`src/rtl/button_debounce.sv`:
```
// -----------------------------------------------------------------------------
// button_debounce
//
// Cleans up one raw push-button pad for the control logic. The pad goes through
// a two-flop synchroniser, is normalised so that 1 always means "pressed", and
// is then qualified by a counter-based stability check. A four-state FSM
// produces a clean debounced level, one-cycle press / release / long-press
// pulses and a wrapping 8-bit press counter. All outputs are registered.
//
// Parameters
//   CLK_FREQ      clock frequency in Hz
//   DEBOUNCE_MS   stable time before a level change is accepted, in ms
//                 (DB_CNT = CLK_FREQ/1000*DEBOUNCE_MS cycles, must be >= 2)
//   LONG_PRESS_MS hold time for a long press, in ms
//                 (LP_CNT = CLK_FREQ/1000*LONG_PRESS_MS cycles, must exceed DB_CNT)
//   ACTIVE_LOW    1: pad reads 0 when pressed, 0: pad reads 1 when pressed
//
// Ports
//   clk            system clock
//   reset          synchronous, active-high reset
//   btn_in         raw button pad, asynchronous to clk
//   btn_level      debounced level, 1 = pressed
//   press_pulse    one-cycle pulse on an accepted press
//   release_pulse  one-cycle pulse on an accepted release
//   long_press     one-cycle pulse LP_CNT cycles after press_pulse, if still held
//   press_count    accepted presses, modulo 256
//
// Latency: with N0 the first edge that samples a new stable pad level, the
// matching pulse and btn_level change register at edge N0 + DB_CNT + 2.
// -----------------------------------------------------------------------------
module button_debounce #(
  parameter int CLK_FREQ      = 80000000,
  parameter int DEBOUNCE_MS   = 10,
  parameter int LONG_PRESS_MS = 1000,
  parameter bit ACTIVE_LOW    = 1'b1
) (
  input  logic       clk,
  input  logic       reset,
  input  logic       btn_in,
  output logic       btn_level,
  output logic       press_pulse,
  output logic       release_pulse,
  output logic       long_press,
  output logic [7:0] press_count
);

  localparam int DB_CNT = CLK_FREQ / 1000 * DEBOUNCE_MS;
  localparam int LP_CNT = CLK_FREQ / 1000 * LONG_PRESS_MS;

  localparam int DB_W   = (DB_CNT > 1) ? $clog2(DB_CNT) : 1;
  localparam int HOLD_W = $clog2(LP_CNT + 1);

  localparam logic [DB_W-1:0]   DB_LAST  = DB_W'(DB_CNT - 1);
  localparam logic [HOLD_W-1:0] LP_LAST  = HOLD_W'(LP_CNT - 1);
  localparam logic [HOLD_W-1:0] HOLD_MAX = HOLD_W'(LP_CNT);

  // Synchroniser flops idle at the electrical "released" level so that a
  // reset never looks like a transition on the pad.
  localparam logic [1:0] SYNC_IDLE = {2{ACTIVE_LOW}};

  typedef enum logic [1:0] {
    IDLE,
    DB_PRESS,
    HELD,
    DB_RELEASE
  } state_t;

  state_t            state;
  logic [1:0]        sync_q;
  logic [DB_W-1:0]   db_cnt;
  logic [HOLD_W-1:0] hold_cnt;
  logic              s;
  logic              in_hold;
  logic              release_accept;

  // ---------------------------------------------------------------------------
  // Two-flop synchroniser. Nothing downstream looks at btn_in or sync_q[0];
  // only the second flop feeds the qualification logic.
  // ---------------------------------------------------------------------------
  // NOTE: sequential state uses non-blocking assignments so every flop samples
  // the pre-edge value of its neighbours; blocking here would collapse the
  // two-stage chain into a single flop.
  always_ff @(posedge clk) begin
    if (reset) begin
      sync_q <= SYNC_IDLE;
    end else begin
      sync_q <= {sync_q[0], btn_in};
    end
  end

  // Polarity-normalised, synchronised pad: 1 = pressed.
  assign s = ACTIVE_LOW ? ~sync_q[1] : sync_q[1];

  // The hold timer runs while the button is (provisionally) down.
  assign in_hold = (state == HELD) || (state == DB_RELEASE);

  // Release is accepted on this edge; used to keep long_press from ever
  // sharing a cycle with release_pulse.
  assign release_accept = (state == DB_RELEASE) && !s && (db_cnt == DB_LAST);

  // ---------------------------------------------------------------------------
  // Qualification FSM with registered outputs.
  // ---------------------------------------------------------------------------
  always_ff @(posedge clk) begin
    if (reset) begin
      state         <= IDLE;
      db_cnt        <= '0;
      hold_cnt      <= '0;
      btn_level     <= 1'b0;
      press_pulse   <= 1'b0;
      release_pulse <= 1'b0;
      long_press    <= 1'b0;
      press_count   <= 8'd0;
    end else begin
      // NOTE: pulses default low at the top of the block; a later assignment in
      // the same block overrides it, which is what makes them one cycle wide.
      press_pulse   <= 1'b0;
      release_pulse <= 1'b0;
      long_press    <= 1'b0;

      // Saturating hold timer: stopping at LP_CNT guarantees the LP_LAST
      // compare below can only match once per accepted press.
      if (in_hold && (hold_cnt != HOLD_MAX)) begin
        hold_cnt <= hold_cnt + 1'b1;
      end

      // Registered one edge after hold_cnt reaches LP_CNT-1, i.e. exactly
      // LP_CNT cycles after press_pulse.
      if (in_hold && (hold_cnt == LP_LAST) && !release_accept) begin
        long_press <= 1'b1;
      end

      case (state)
        IDLE: begin
          if (s) begin
            state  <= DB_PRESS;
            db_cnt <= '0;
          end
        end

        DB_PRESS: begin
          if (!s) begin
            // Bounce: drop back silently.
            state <= IDLE;
          end else if (db_cnt == DB_LAST) begin
            state       <= HELD;
            btn_level   <= 1'b1;
            press_pulse <= 1'b1;
            press_count <= press_count + 8'd1;
            hold_cnt    <= '0;
          end else begin
            db_cnt <= db_cnt + 1'b1;
          end
        end

        HELD: begin
          if (!s) begin
            state  <= DB_RELEASE;
            db_cnt <= '0;
          end
        end

        DB_RELEASE: begin
          if (s) begin
            // Release glitch: still pressed, hold timer keeps its value.
            state <= HELD;
          end else if (db_cnt == DB_LAST) begin
            state         <= IDLE;
            btn_level     <= 1'b0;
            release_pulse <= 1'b1;
          end else begin
            db_cnt <= db_cnt + 1'b1;
          end
        end

        default: begin
          state <= IDLE;
        end
      endcase
    end
  end

endmodule
```
`config.mk`:
```
export PLATFORM = asap7
export DESIGN_NAME = button_debounce
export DESIGN_NICKNAME = d
export VERILOG_FILES = /design/src/rtl/button_debounce.sv
export SDC_FILE = /design/constraint.sdc
export NUM_CORES = 1
export LEC_CHECK = 0
export BUFFER_PORTS_ARGS = -buffer_cell BUFx2_ASAP7_75t_R
export CORE_UTILIZATION = 34
export CORNER = TC
export DETAILED_ROUTE_END_ITERATION = 6
export PLACE_DENSITY = 0.57
export SYNTH_ARGS = -nofsm -noshare
export SYNTH_HDL_FRONTEND = slang
export SYNTH_SLANG_ARGS = --single-unit
```
`constraint.sdc`:
```
# times in ps, capacitances in fF
create_clock -name clk -period 915 [get_ports clk]
set_clock_uncertainty 10 [all_clocks]
set_input_delay 137.25 -clock clk [delete_from_list [all_inputs] [get_ports clk]]
set_output_delay 137.25 -clock clk [all_outputs]
set_load 3 [all_outputs]
```
==> results of run 1 <==
cell families after synthesis:
group | synth area share
AO/OA/AOI/OAI | 0.117
XOR/XNOR | 0.0312
flip-flops | 0.397
buffers and inverters | 0.0712
AND/OR/NAND/NOR | 0.384
cells in the final DEF, fill, tap and decap left out, drive strengths merged:
master and count:
DFFHQN 63, INV 43, AND3 36, OR3 31
NAND2 30, BUF 28, OR5 23, OAI21 23
OR4 17, OR2 16, AND4 10, AND2 10
NOR2 8, OA211 8, OA21 6, XOR2 5
XNOR2 4, AOI21 4, AO21 3, NOR3 3
AND5 2, AO31 1, OA31 1, NAND3 1
state kept, by name (all words and copies together) (netlist names):
signal,flops
db_cnt,20
btn_level,1
state,2
sync_q,2
long_press,1
release_pulse,1
press_pulse,1
press_count,8
hold_cnt,27
power by group through the flow:
stage / combinational [mW] / clock, mW / sequential, mW
after global routing: 0.00353 / 0.0853 / 0.0814
after detailed placement: 0.00333 / 0 / 0.0849
after CTS: 0.00335 / 0.0828 / 0.0814
after global placement: 0.00330 / 0 / 0.0849
after floorplan: 0.00330 / 0 / 0.0847
final: 0.00327 / 0.0815 / 0.0814
per-stage QoR:
step / cells / hold slack (ps) / instance area [sq um]
floorplan: 365 / 35.7 / 46.3
global placement: 444 / 36.3 / 48.3
detailed placement: 444 / 36.6 / 48.3
CTS: 460 / 34.9 / 50.7
global route: 460 / 34.5 / 50.7
finish: 460 / 34.3 / 50.7
path summary, 6_finish.rpt:
path | endpoint | depth (start not counted)
max | hold_cnt[23] | 5
min | sync_q[1] | 1
max reg2reg | hold_cnt[23] | 5
min reg2reg | sync_q[1] | 1
layout make-up:
type / count / area share
multi-input combinational: 242 / 0.486
sequential: 63 / 0.362
tap: 84 / 0.0483
clock buffer: 14 / 0.0449
inverter: 41 / 0.0354
timing repair buffer: 14 / 0.0201
clock inverter: 2 / 0.00288
worst max-delay path, delay by kind of cell (launching register included):
family | cells | cell delay [ps]
DFF | 1 | 86
xor gates and xnor gates | 1 | 39
and+or+nand+nor | 4 | 217
metal layers:
metal,wire length (um),up-vias,GRT usage,share of wire
M4,50,15,0.0198,0.064
M1,-,1306,-,-
M3,359,100,0.0995,0.46
M5,15,0,0.0205,0.019
M6,0,0,0,0
M2,354,1671,0.128,0.45
M7,0,-,0,0
==> impl_metrics.yaml, run 1 <==
run_status:
  status: "completed"
floorplanning:
  row_count: 42
  initial_utilization: 0.352
  fp.dieW_um: 13.7
  fp.dieH_um: 13.7
  core-area_sq_um: 132
  die_area_sq_um: 187
  io_pins: 15
critical_path:
  path_max_fanout: 12
  reg2reg_from: "state[1]"
  critPathLaunchType: "flop"
  cp-startpoint: "state[1]"
  r2r_slack_ps: 547
  cp-end-kind: "flop"
  cpPeakStageDelay_ps: 86
  critPathArrivalTime_ps: 408
  crit_slowest_cell: "DFFHQNx1"
  crit_type: "flop to flop"
  worstPathCellList: "OR3x1, OR5x1, OR4x1, XOR2x2, AND2x2"
  cp.required_ps: 956
final_layout:
  postLayoutCoreUtil: 0.385
  multi_input_area_sq_um: 24.6
  layout.nets: 374
  fillCellCount: 662
  n_antenna_cell: 0
  seq_area_sq_um: 18.4
  drive_gt1_frac: 0.218
  area_growth_pct: 9.48
synth:
  yosysSeqAreaShare: 0.397
  ys_seq_elements: 63
  synthDistinctLibCells: 27
  syn-num-nets: 368
  yosysTopAreaCellShare: 0.397
  yosys.cell_count.top_type: "DFFHQNx1"
  syn_area_per_cell_sq_um: 0.127
  synthTopCellsByArea: "DFFHQNx1, AND3x1, OR3x1"
  synth_top_flop_cell: "DFFHQNx1"
  yosys_warnings: 1
  synthTopCellsByCount: "DFFHQNx1, INVx1, AND3x1, OR3x1, NAND2x1"
  syn_area_sq_um: 46.3
  yosysTopAreaCell: "DFFHQNx1"
  async_flop_share: 0
  synth_cells: 365
sta:
  fin_setup_tns_ps: 0
  period_minus_slack_ps: 368
  max_freq_ghz: 2.72
  finalCritPeriodShare: 0.402
  setup_viol: 0
  setup_ws_ps: 547
  rsz0062_at_grt: "false"
  tightest_slew_ps: 106
  hold_violations: 0
  slew_headroom: 0.667
  maxSlewViolCount: 0
clock_tree:
  cts_max_level: 3
  numCtsBuffers: 9
  postCtsHoldBufs: 0
  clock-sinks: 63
  post_cts_resized: 0
  cts.clk_slew.worst_paths_ps: 21
  clock_path_buffers: 2
  cts_tree: "done"
  clk_latency_ps: 63
  root_buffer: "BUFx4"
  postCtsSetupBuffers: 0
power_and_ir_drop:
  combPwrFrac: 0.020
  pwr-share-clk: 0.490
  p_total_mw: 0.166
  p_leak_nw: 45.7
  power_density_nw_per_um2: 3280
  p_int_mw: 0.132
  power_frac_seq: 0.490
  p_sw_mw: 0.0340
  vdd_drop_max_v: 0.00114
  swShare: 0.204
worst_hold_path:
  min_path_type: "flop to flop"
  hold_start: "sync_q[0]"
place:
  hpwl_um: 543
  portBuffers: 14
  place_ws_ps: 486
  place_congestion: 0.536
global_route:
  grt_start_max_net_pins: 29
  gr-total-overflow: 0
  track_usage: 0.0544
  grt_pass1_vias: 2915
  grt_first_pass_wirelength_um: 1300
run:
  maxCapViolCount: 0
routing:
  first_pass_iters: 4
  drcViolationCount: 0
  drtIter0Drc: 35
  ant_nets: 0
  wl_per_cell_um: 1.70
  routed_wl_um: 780
  viasPerCell: 6.72
  num_vias: 3092
No activity file was read; power rests on OpenSTA's default activity.
==> run 2, diff against run 1 <==
- ABC_AREA: default -> 1
- PLACE_DENSITY: 0.57 -> 0.59
- clock period: 915 -> 300 ps (I/O delays scaled with it)
==> run 2 against run 1 <==
Sequential cell count did not move; sequential power grew to 3.0 times the previous value; worst hold slack worse by 20 ps; total power grew to 2.8 times the previous value; maximum frequency up 27%; via count is 29% higher; critical endpoint is now press_count[6].
==> impl_metrics.yaml, run 2 <==
clock_tree:
  clk_latency_ps: 63
  cts.clk_slew.worst_paths_ps: 19
  cts_max_level: 3
  numCtsBuffers: 9
  root_buffer: "BUFx4"
  clock_path_buffers: 2
  clock-sinks: 63
  cts_tree: "done"
global_route:
  grt_pass1_vias: 3841
  grt_first_pass_wirelength_um: 1780
  track_usage: 0.0600
  grt_start_max_net_pins: 15
  gr-total-overflow: 0
final_layout:
  final_area_sq_um: 70.3
  largest_reg_flops: 27
  final_common_cell: "NAND2x1"
  layout_common_cells: "NAND2x1, NOR2x1, DFFHQNx1"
  drive_gt1_frac: 0.293
  n_antenna_cell: 0
  layout.nets: 575
  postLayoutCoreUtil: 0.410
  regMostFlops: "hold_cnt"
  layoutNonFillerInstCount: 672
  area_growth_pct: 17.2
  reg_top3: "hold_cnt: 27 flops, db_cnt: 20 flops, press_count: 8 flops"
  fillCellCount: 849
routing:
  first_pass_iters: 4
  num_vias: 3978
  viasPerCell: 5.92
  drtIter0Drc: 55
  routed_wl_um: 1050
  ant_nets: 0
  drcViolationCount: 0
  wl_per_cell_um: 1.57
synth:
  syn_area_per_cell_sq_um: 0.120
  synthTopCellsByArea: "DFFHQNx1, NAND2x1, NOR2x1"
  ys_seq_elements: 63
  synth_cells: 499
  async_flop_share: 0
  yosysSeqAreaShare: 0.306
  yosys.cell_count.top_type: "NAND2x1"
  synthTopCellsByCount: "NAND2x1, NOR2x1, DFFHQNx1, INVx1, AOI21x1"
  yosysTopAreaCell: "DFFHQNx1"
  syn-num-nets: 502
  syn_area_sq_um: 60.0
  yosysTopAreaCellShare: 0.306
  yosys_warnings: 1
  synthDistinctLibCells: 33
  synth_top_flop_cell: "DFFHQNx1"
sta:
  period_minus_slack_ps: 290
  maxSlewViolCount: 0
  hold-worst-slack_ps: 14.6
  slew_headroom: 0.757
  setup_ws_ps: 10.0
  fin_setup_tns_ps: 0
  rsz0062_at_grt: "true"
  max_freq_ghz: 3.45
  hold_violations: 0
  tightest_slew_ps: 77.7
  setup_viol: 0
  finalCritPeriodShare: 0.967
critical_path:
  worstPathCellList: "NOR2x1, NAND2x2, NOR2x2, NAND2x2, NOR2x1, NAND2x2, NOR2x1, INVx1, OAI21x1, NOR2x1"
  cp-end-kind: "flop"
  critPathLaunchType: "flop"
  crit_slowest_cell: "DFFHQNx1"
  cpLargestDelayFamily: "simple AND/OR/NAND/NOR gates"
  cp.required_ps: 341
  crit_type: "flop to flop"
  critPathArrivalTime_ps: 331
  path_max_fanout: 5
  crit_top_cell: "NOR2x1"
  cpPeakStageDelay_ps: 60
  cp_num_buf_inv: 1
run_status:
  status: "completed"
floorplanning:
  fp.dieW_um: 15.3
  io_pins: 15
  core-area_sq_um: 171
  die_area_sq_um: 234
  row_count: 48
  fp.dieH_um: 15.3
  initial_utilization: 0.350
place:
  hpwl_um: 831
  place_congestion: 0.548
  portBuffers: 14
  placed_cells: 648
  placed_cell_area_sq_um: 67.5
  place_ws_ps: 6.76
power_and_ir_drop:
  p_total_mw: 0.473
  power_density_nw_per_um2: 6730
  p_leak_nw: 66.9
  vdd_drop_max_v: 0.00248
worst_hold_path:
  min_path_type: "input pin to flop"
run:
  maxCapViolCount: 0
## run 2: changes by cell type in the layout (fill, tap and decap cells not counted), sizes merged, moves of 22 or more
cell,previous run,this run
OR3,31,1
BUF,28,92
AOI21,4,36
INV,43,65
NAND2,30,88
OR5,23,0
NOR2,8,85
## run 2: cell families after synthesis
group                     share of synthesized area
DFF                                           0.306
AOI/OAI and AO/OA                             0.148
xor gates and xnor gates                     0.0348
and+or+nand+nor                               0.437
buffers and inverters                        0.0748
## run 2: report_power, final
part | internal [mW] | switching [mW]
logic | 0.00684 | 0.0139
clock network | 0.114 | 0.0900
registers | 0.248 | 0.000576
total | 0.368 | 0.105
## run 2: path summary, 6_finish.rpt
path / slack [ps] / depth (start not counted) / startpoint / to
hold / removal: 15 / 3 / btn_in / sync_q[0]
hold reg to reg: 32 / 1 / sync_q[0] / sync_q[1]
setup / recovery: 10 / 10 / db_cnt[3] / press_count[6]
setup reg to reg: 10 / 10 / db_cnt[3] / press_count[6]
## run 2: cell type report
type | count | area [sq um] | share of cell area
repair buffers | 78 | 6.95 | 0.0989
multi-input cells | 356 | 37.4 | 0.532
clock inverters | 1 | 0.0729 | 0.00104
flip-flops and latches | 63 | 18.4 | 0.261
inverters | 64 | 2.86 | 0.0407
well taps | 96 | 2.80 | 0.0398
clock buffers | 14 | 1.81 | 0.0257
## run 2: layer usage
layer | wire [um] | part of all wire | GRT usage | vias to the layer above
M7 | 0 | 0 | 0 | -
M6 | 0 | 0 | 0 | 0
M5 | 15 | 0.014 | 0.0141 | 0
M4 | 53 | 0.050 | 0.0220 | 19
M3 | 528 | 0.50 | 0.122 | 96
M2 | 455 | 0.43 | 0.133 | 2151
M1 | - | - | - | 1712
## run 2: timing repair
action,CTS,global route
gates resized for setup,0,3
hold buffers,1,0
endpoints found under the hold margin,1,0
setup buffers,0,8
setup endpoints to repair,0,10
## run 2: worst min-delay path, stage by stage
cell,delay (ps)
BUFx2,15
BUFx2,19
OR2x2,22
==> run 3, diff against run 2 <==
- PLACE_DENSITY: 0.59 -> default
- clock period: 300 -> 240 ps (I/O delays scaled with it)
==> run 3 against run 2 <==
The flow now finishes with violations (setup timing); sequential cell count did not move; total power rose by 46%; design area rose by 18%.
==> impl_metrics.yaml, run 3 (synthesis results as in run 2) <==
run_status:
  status: "finished, violations left"
  violations: "setup timing"
place:
  placed_cells: 726
  place_congestion: 0.555
  place_ws_ps: -43.5
  hpwl_um: 892
  portBuffers: 14
final_layout:
  largest_reg_flops: 27
  layoutNonFillerInstCount: 769
  layout_common_cells: "BUFx3, NOR2x1, NAND2x1"
  regMostFlops: "hold_cnt"
  final_common_cell: "BUFx3"
  postLayoutCoreUtil: 0.483
  area_growth_pct: 38.1
  layout.nets: 671
  reg_top3: "hold_cnt: 27 flops, db_cnt: 20 flops, press_count: 8 flops"
  n_antenna_cell: 0
  drive_gt1_frac: 0.447
  fillCellCount: 890
global_route:
  track_usage: 0.0646
  grt_start_max_net_pins: 12
  grt_first_pass_wirelength_um: 1920
  grt_pass1_vias: 4312
  gr-total-overflow: 0
critical_path:
  worstPathCellList: "NOR2x2, NAND2x2, NOR2x2, NAND2x2, NOR3x2, AOI21x1, BUFx6f, BUFx12f, AND3x2"
  crit_type: "flop to flop"
  cp-end-kind: "flop"
  crit_slowest_cell: "DFFHQNx1"
  cpLargestDelayFamily: "simple AND/OR/NAND/NOR gates"
  cp.required_ps: 282
  critPathLaunchType: "flop"
  cpPeakStageDelay_ps: 66
  path_max_fanout: 9
  critPathArrivalTime_ps: 321
  cp_num_buf_inv: 2
clock_tree:
  clock_path_buffers: 2
  cts_tree: "done"
  cts.clk_slew.worst_paths_ps: 23
  root_buffer: "BUFx4"
  clk_latency_ps: 64
  numCtsBuffers: 9
  clock-sinks: 63
  cts_max_level: 3
routing:
  wl_per_cell_um: 1.48
  wl_m3_um: 591
  viasPerCell: 5.63
  top_layer: "M5"
  first_pass_iters: 2
  wl_m4_um: 57
  num_vias: 4329
  drtIter0Drc: 58
  routed_wl_um: 1140
  ant_nets: 0
  drt-m2-wl_um: 468
  drcViolationCount: 0
floorplanning:
  io_pins: 15
  fp.dieW_um: 15.3
  die_area_sq_um: 234
  row_count: 48
  fp.dieH_um: 15.3
  initial_utilization: 0.350
  core-area_sq_um: 171
power_and_ir_drop:
  p_sw_mw: 0.145
  vdd_drop_max_v: 0.00290
  power_frac_seq: 0.448
  power_density_nw_per_um2: 8340
  p_total_mw: 0.691
  p_int_mw: 0.546
  p_leak_nw: 92.0
  swShare: 0.210
  combPwrFrac: 0.051
  pwr-share-clk: 0.501
sta:
  maxSlewViolCount: 0
  slew_headroom: 0.821
  tightest_slew_ps: 57.2
  rsz0062_at_grt: "true"
  hold_violations: 0
  setup_viol: 60
  finalCritPeriodShare: 1.16
  period_minus_slack_ps: 279
  setup_ws_ps: -38.8
  max_freq_ghz: 3.59
worst_hold_path:
  min_path_type: "input pin to flop"
run:
  maxCapViolCount: 0
## run 3: changes by cell type in the layout (fill, tap and decap cells not counted), sizes merged
| cell | previous run | this run |
|---|---|---|
| BUF | 92 | 188 |
| INV | 65 | 66 |
## run 3: area by class of cell
class,instances,area (sq um),area share
multi-input cells,356,39.7,0.479
repair buffers,173,16.2,0.195
flip-flops and latches,63,18.4,0.222
clock inverters,1,0.0729,0.000880
well taps,96,2.80,0.0338
repair inverters,1,0.0729,0.000880
clock buffers,15,2.62,0.0317
inverters,64,2.99,0.0361
## run 3: worst paths after layout
path / end / cells past startpoint / slack [ps] / start
min reg2reg: sync_q[1] / 1 / 37 / sync_q[0]
min: sync_q[0] / 4 / 16 / btn_in
max: hold_cnt[5] / 9 / -39 / db_cnt[0]
max reg2reg: hold_cnt[5] / 9 / -39 / db_cnt[0]
## run 3: routing by layer
metal	global-route usage	vias to the layer above
M1	-	1900
M7	0	-
M4	0.0206	16
M2	0.140	2309
M6	0	0
M5	0.0159	0
M3	0.136	104
## run 3: power by group through the flow
stage	registers [mW]	clock network, mW	logic (mW)
floorplan	0.323	0	0.0222
global placement	0.323	0	0.0287
detailed placement	0.323	0	0.0289
CTS	0.310	0.350	0.0336
global route	0.310	0.361	0.0367
finish	0.310	0.346	0.0352
## run 3: per-stage QoR
step	hold slack, ps	instance area (sq um)	setup TNS, ps
final	16.1	82.8	-1689
after CTS	13.5	80.9	-1830
after global routing	11.6	82.8	-2406
after floorplan	35.7	60.4	-4731
after global placement	36.6	74.6	-2128
after detailed placement	37.4	74.6	-2057
## run 3: repair_timing
action,CTS,global route
gates cloned,2,0
endpoints found under the setup margin,59,63
hold endpoints to repair,5,0
pin swaps,31,21
resized for setup,29,24
setup buffers,16,6
hold buffers,4,0
## run 3: worst reg2reg max path, stage by stage (launching register included)
cell and delay [ps]:
DFFHQNx1 66, NOR2x2 20, NAND2x2 18, NOR2x2 18, NAND2x2 23, NOR3x2 17
AOI21x1 18, BUFx6f 24, BUFx12f 23, AND3x2 30
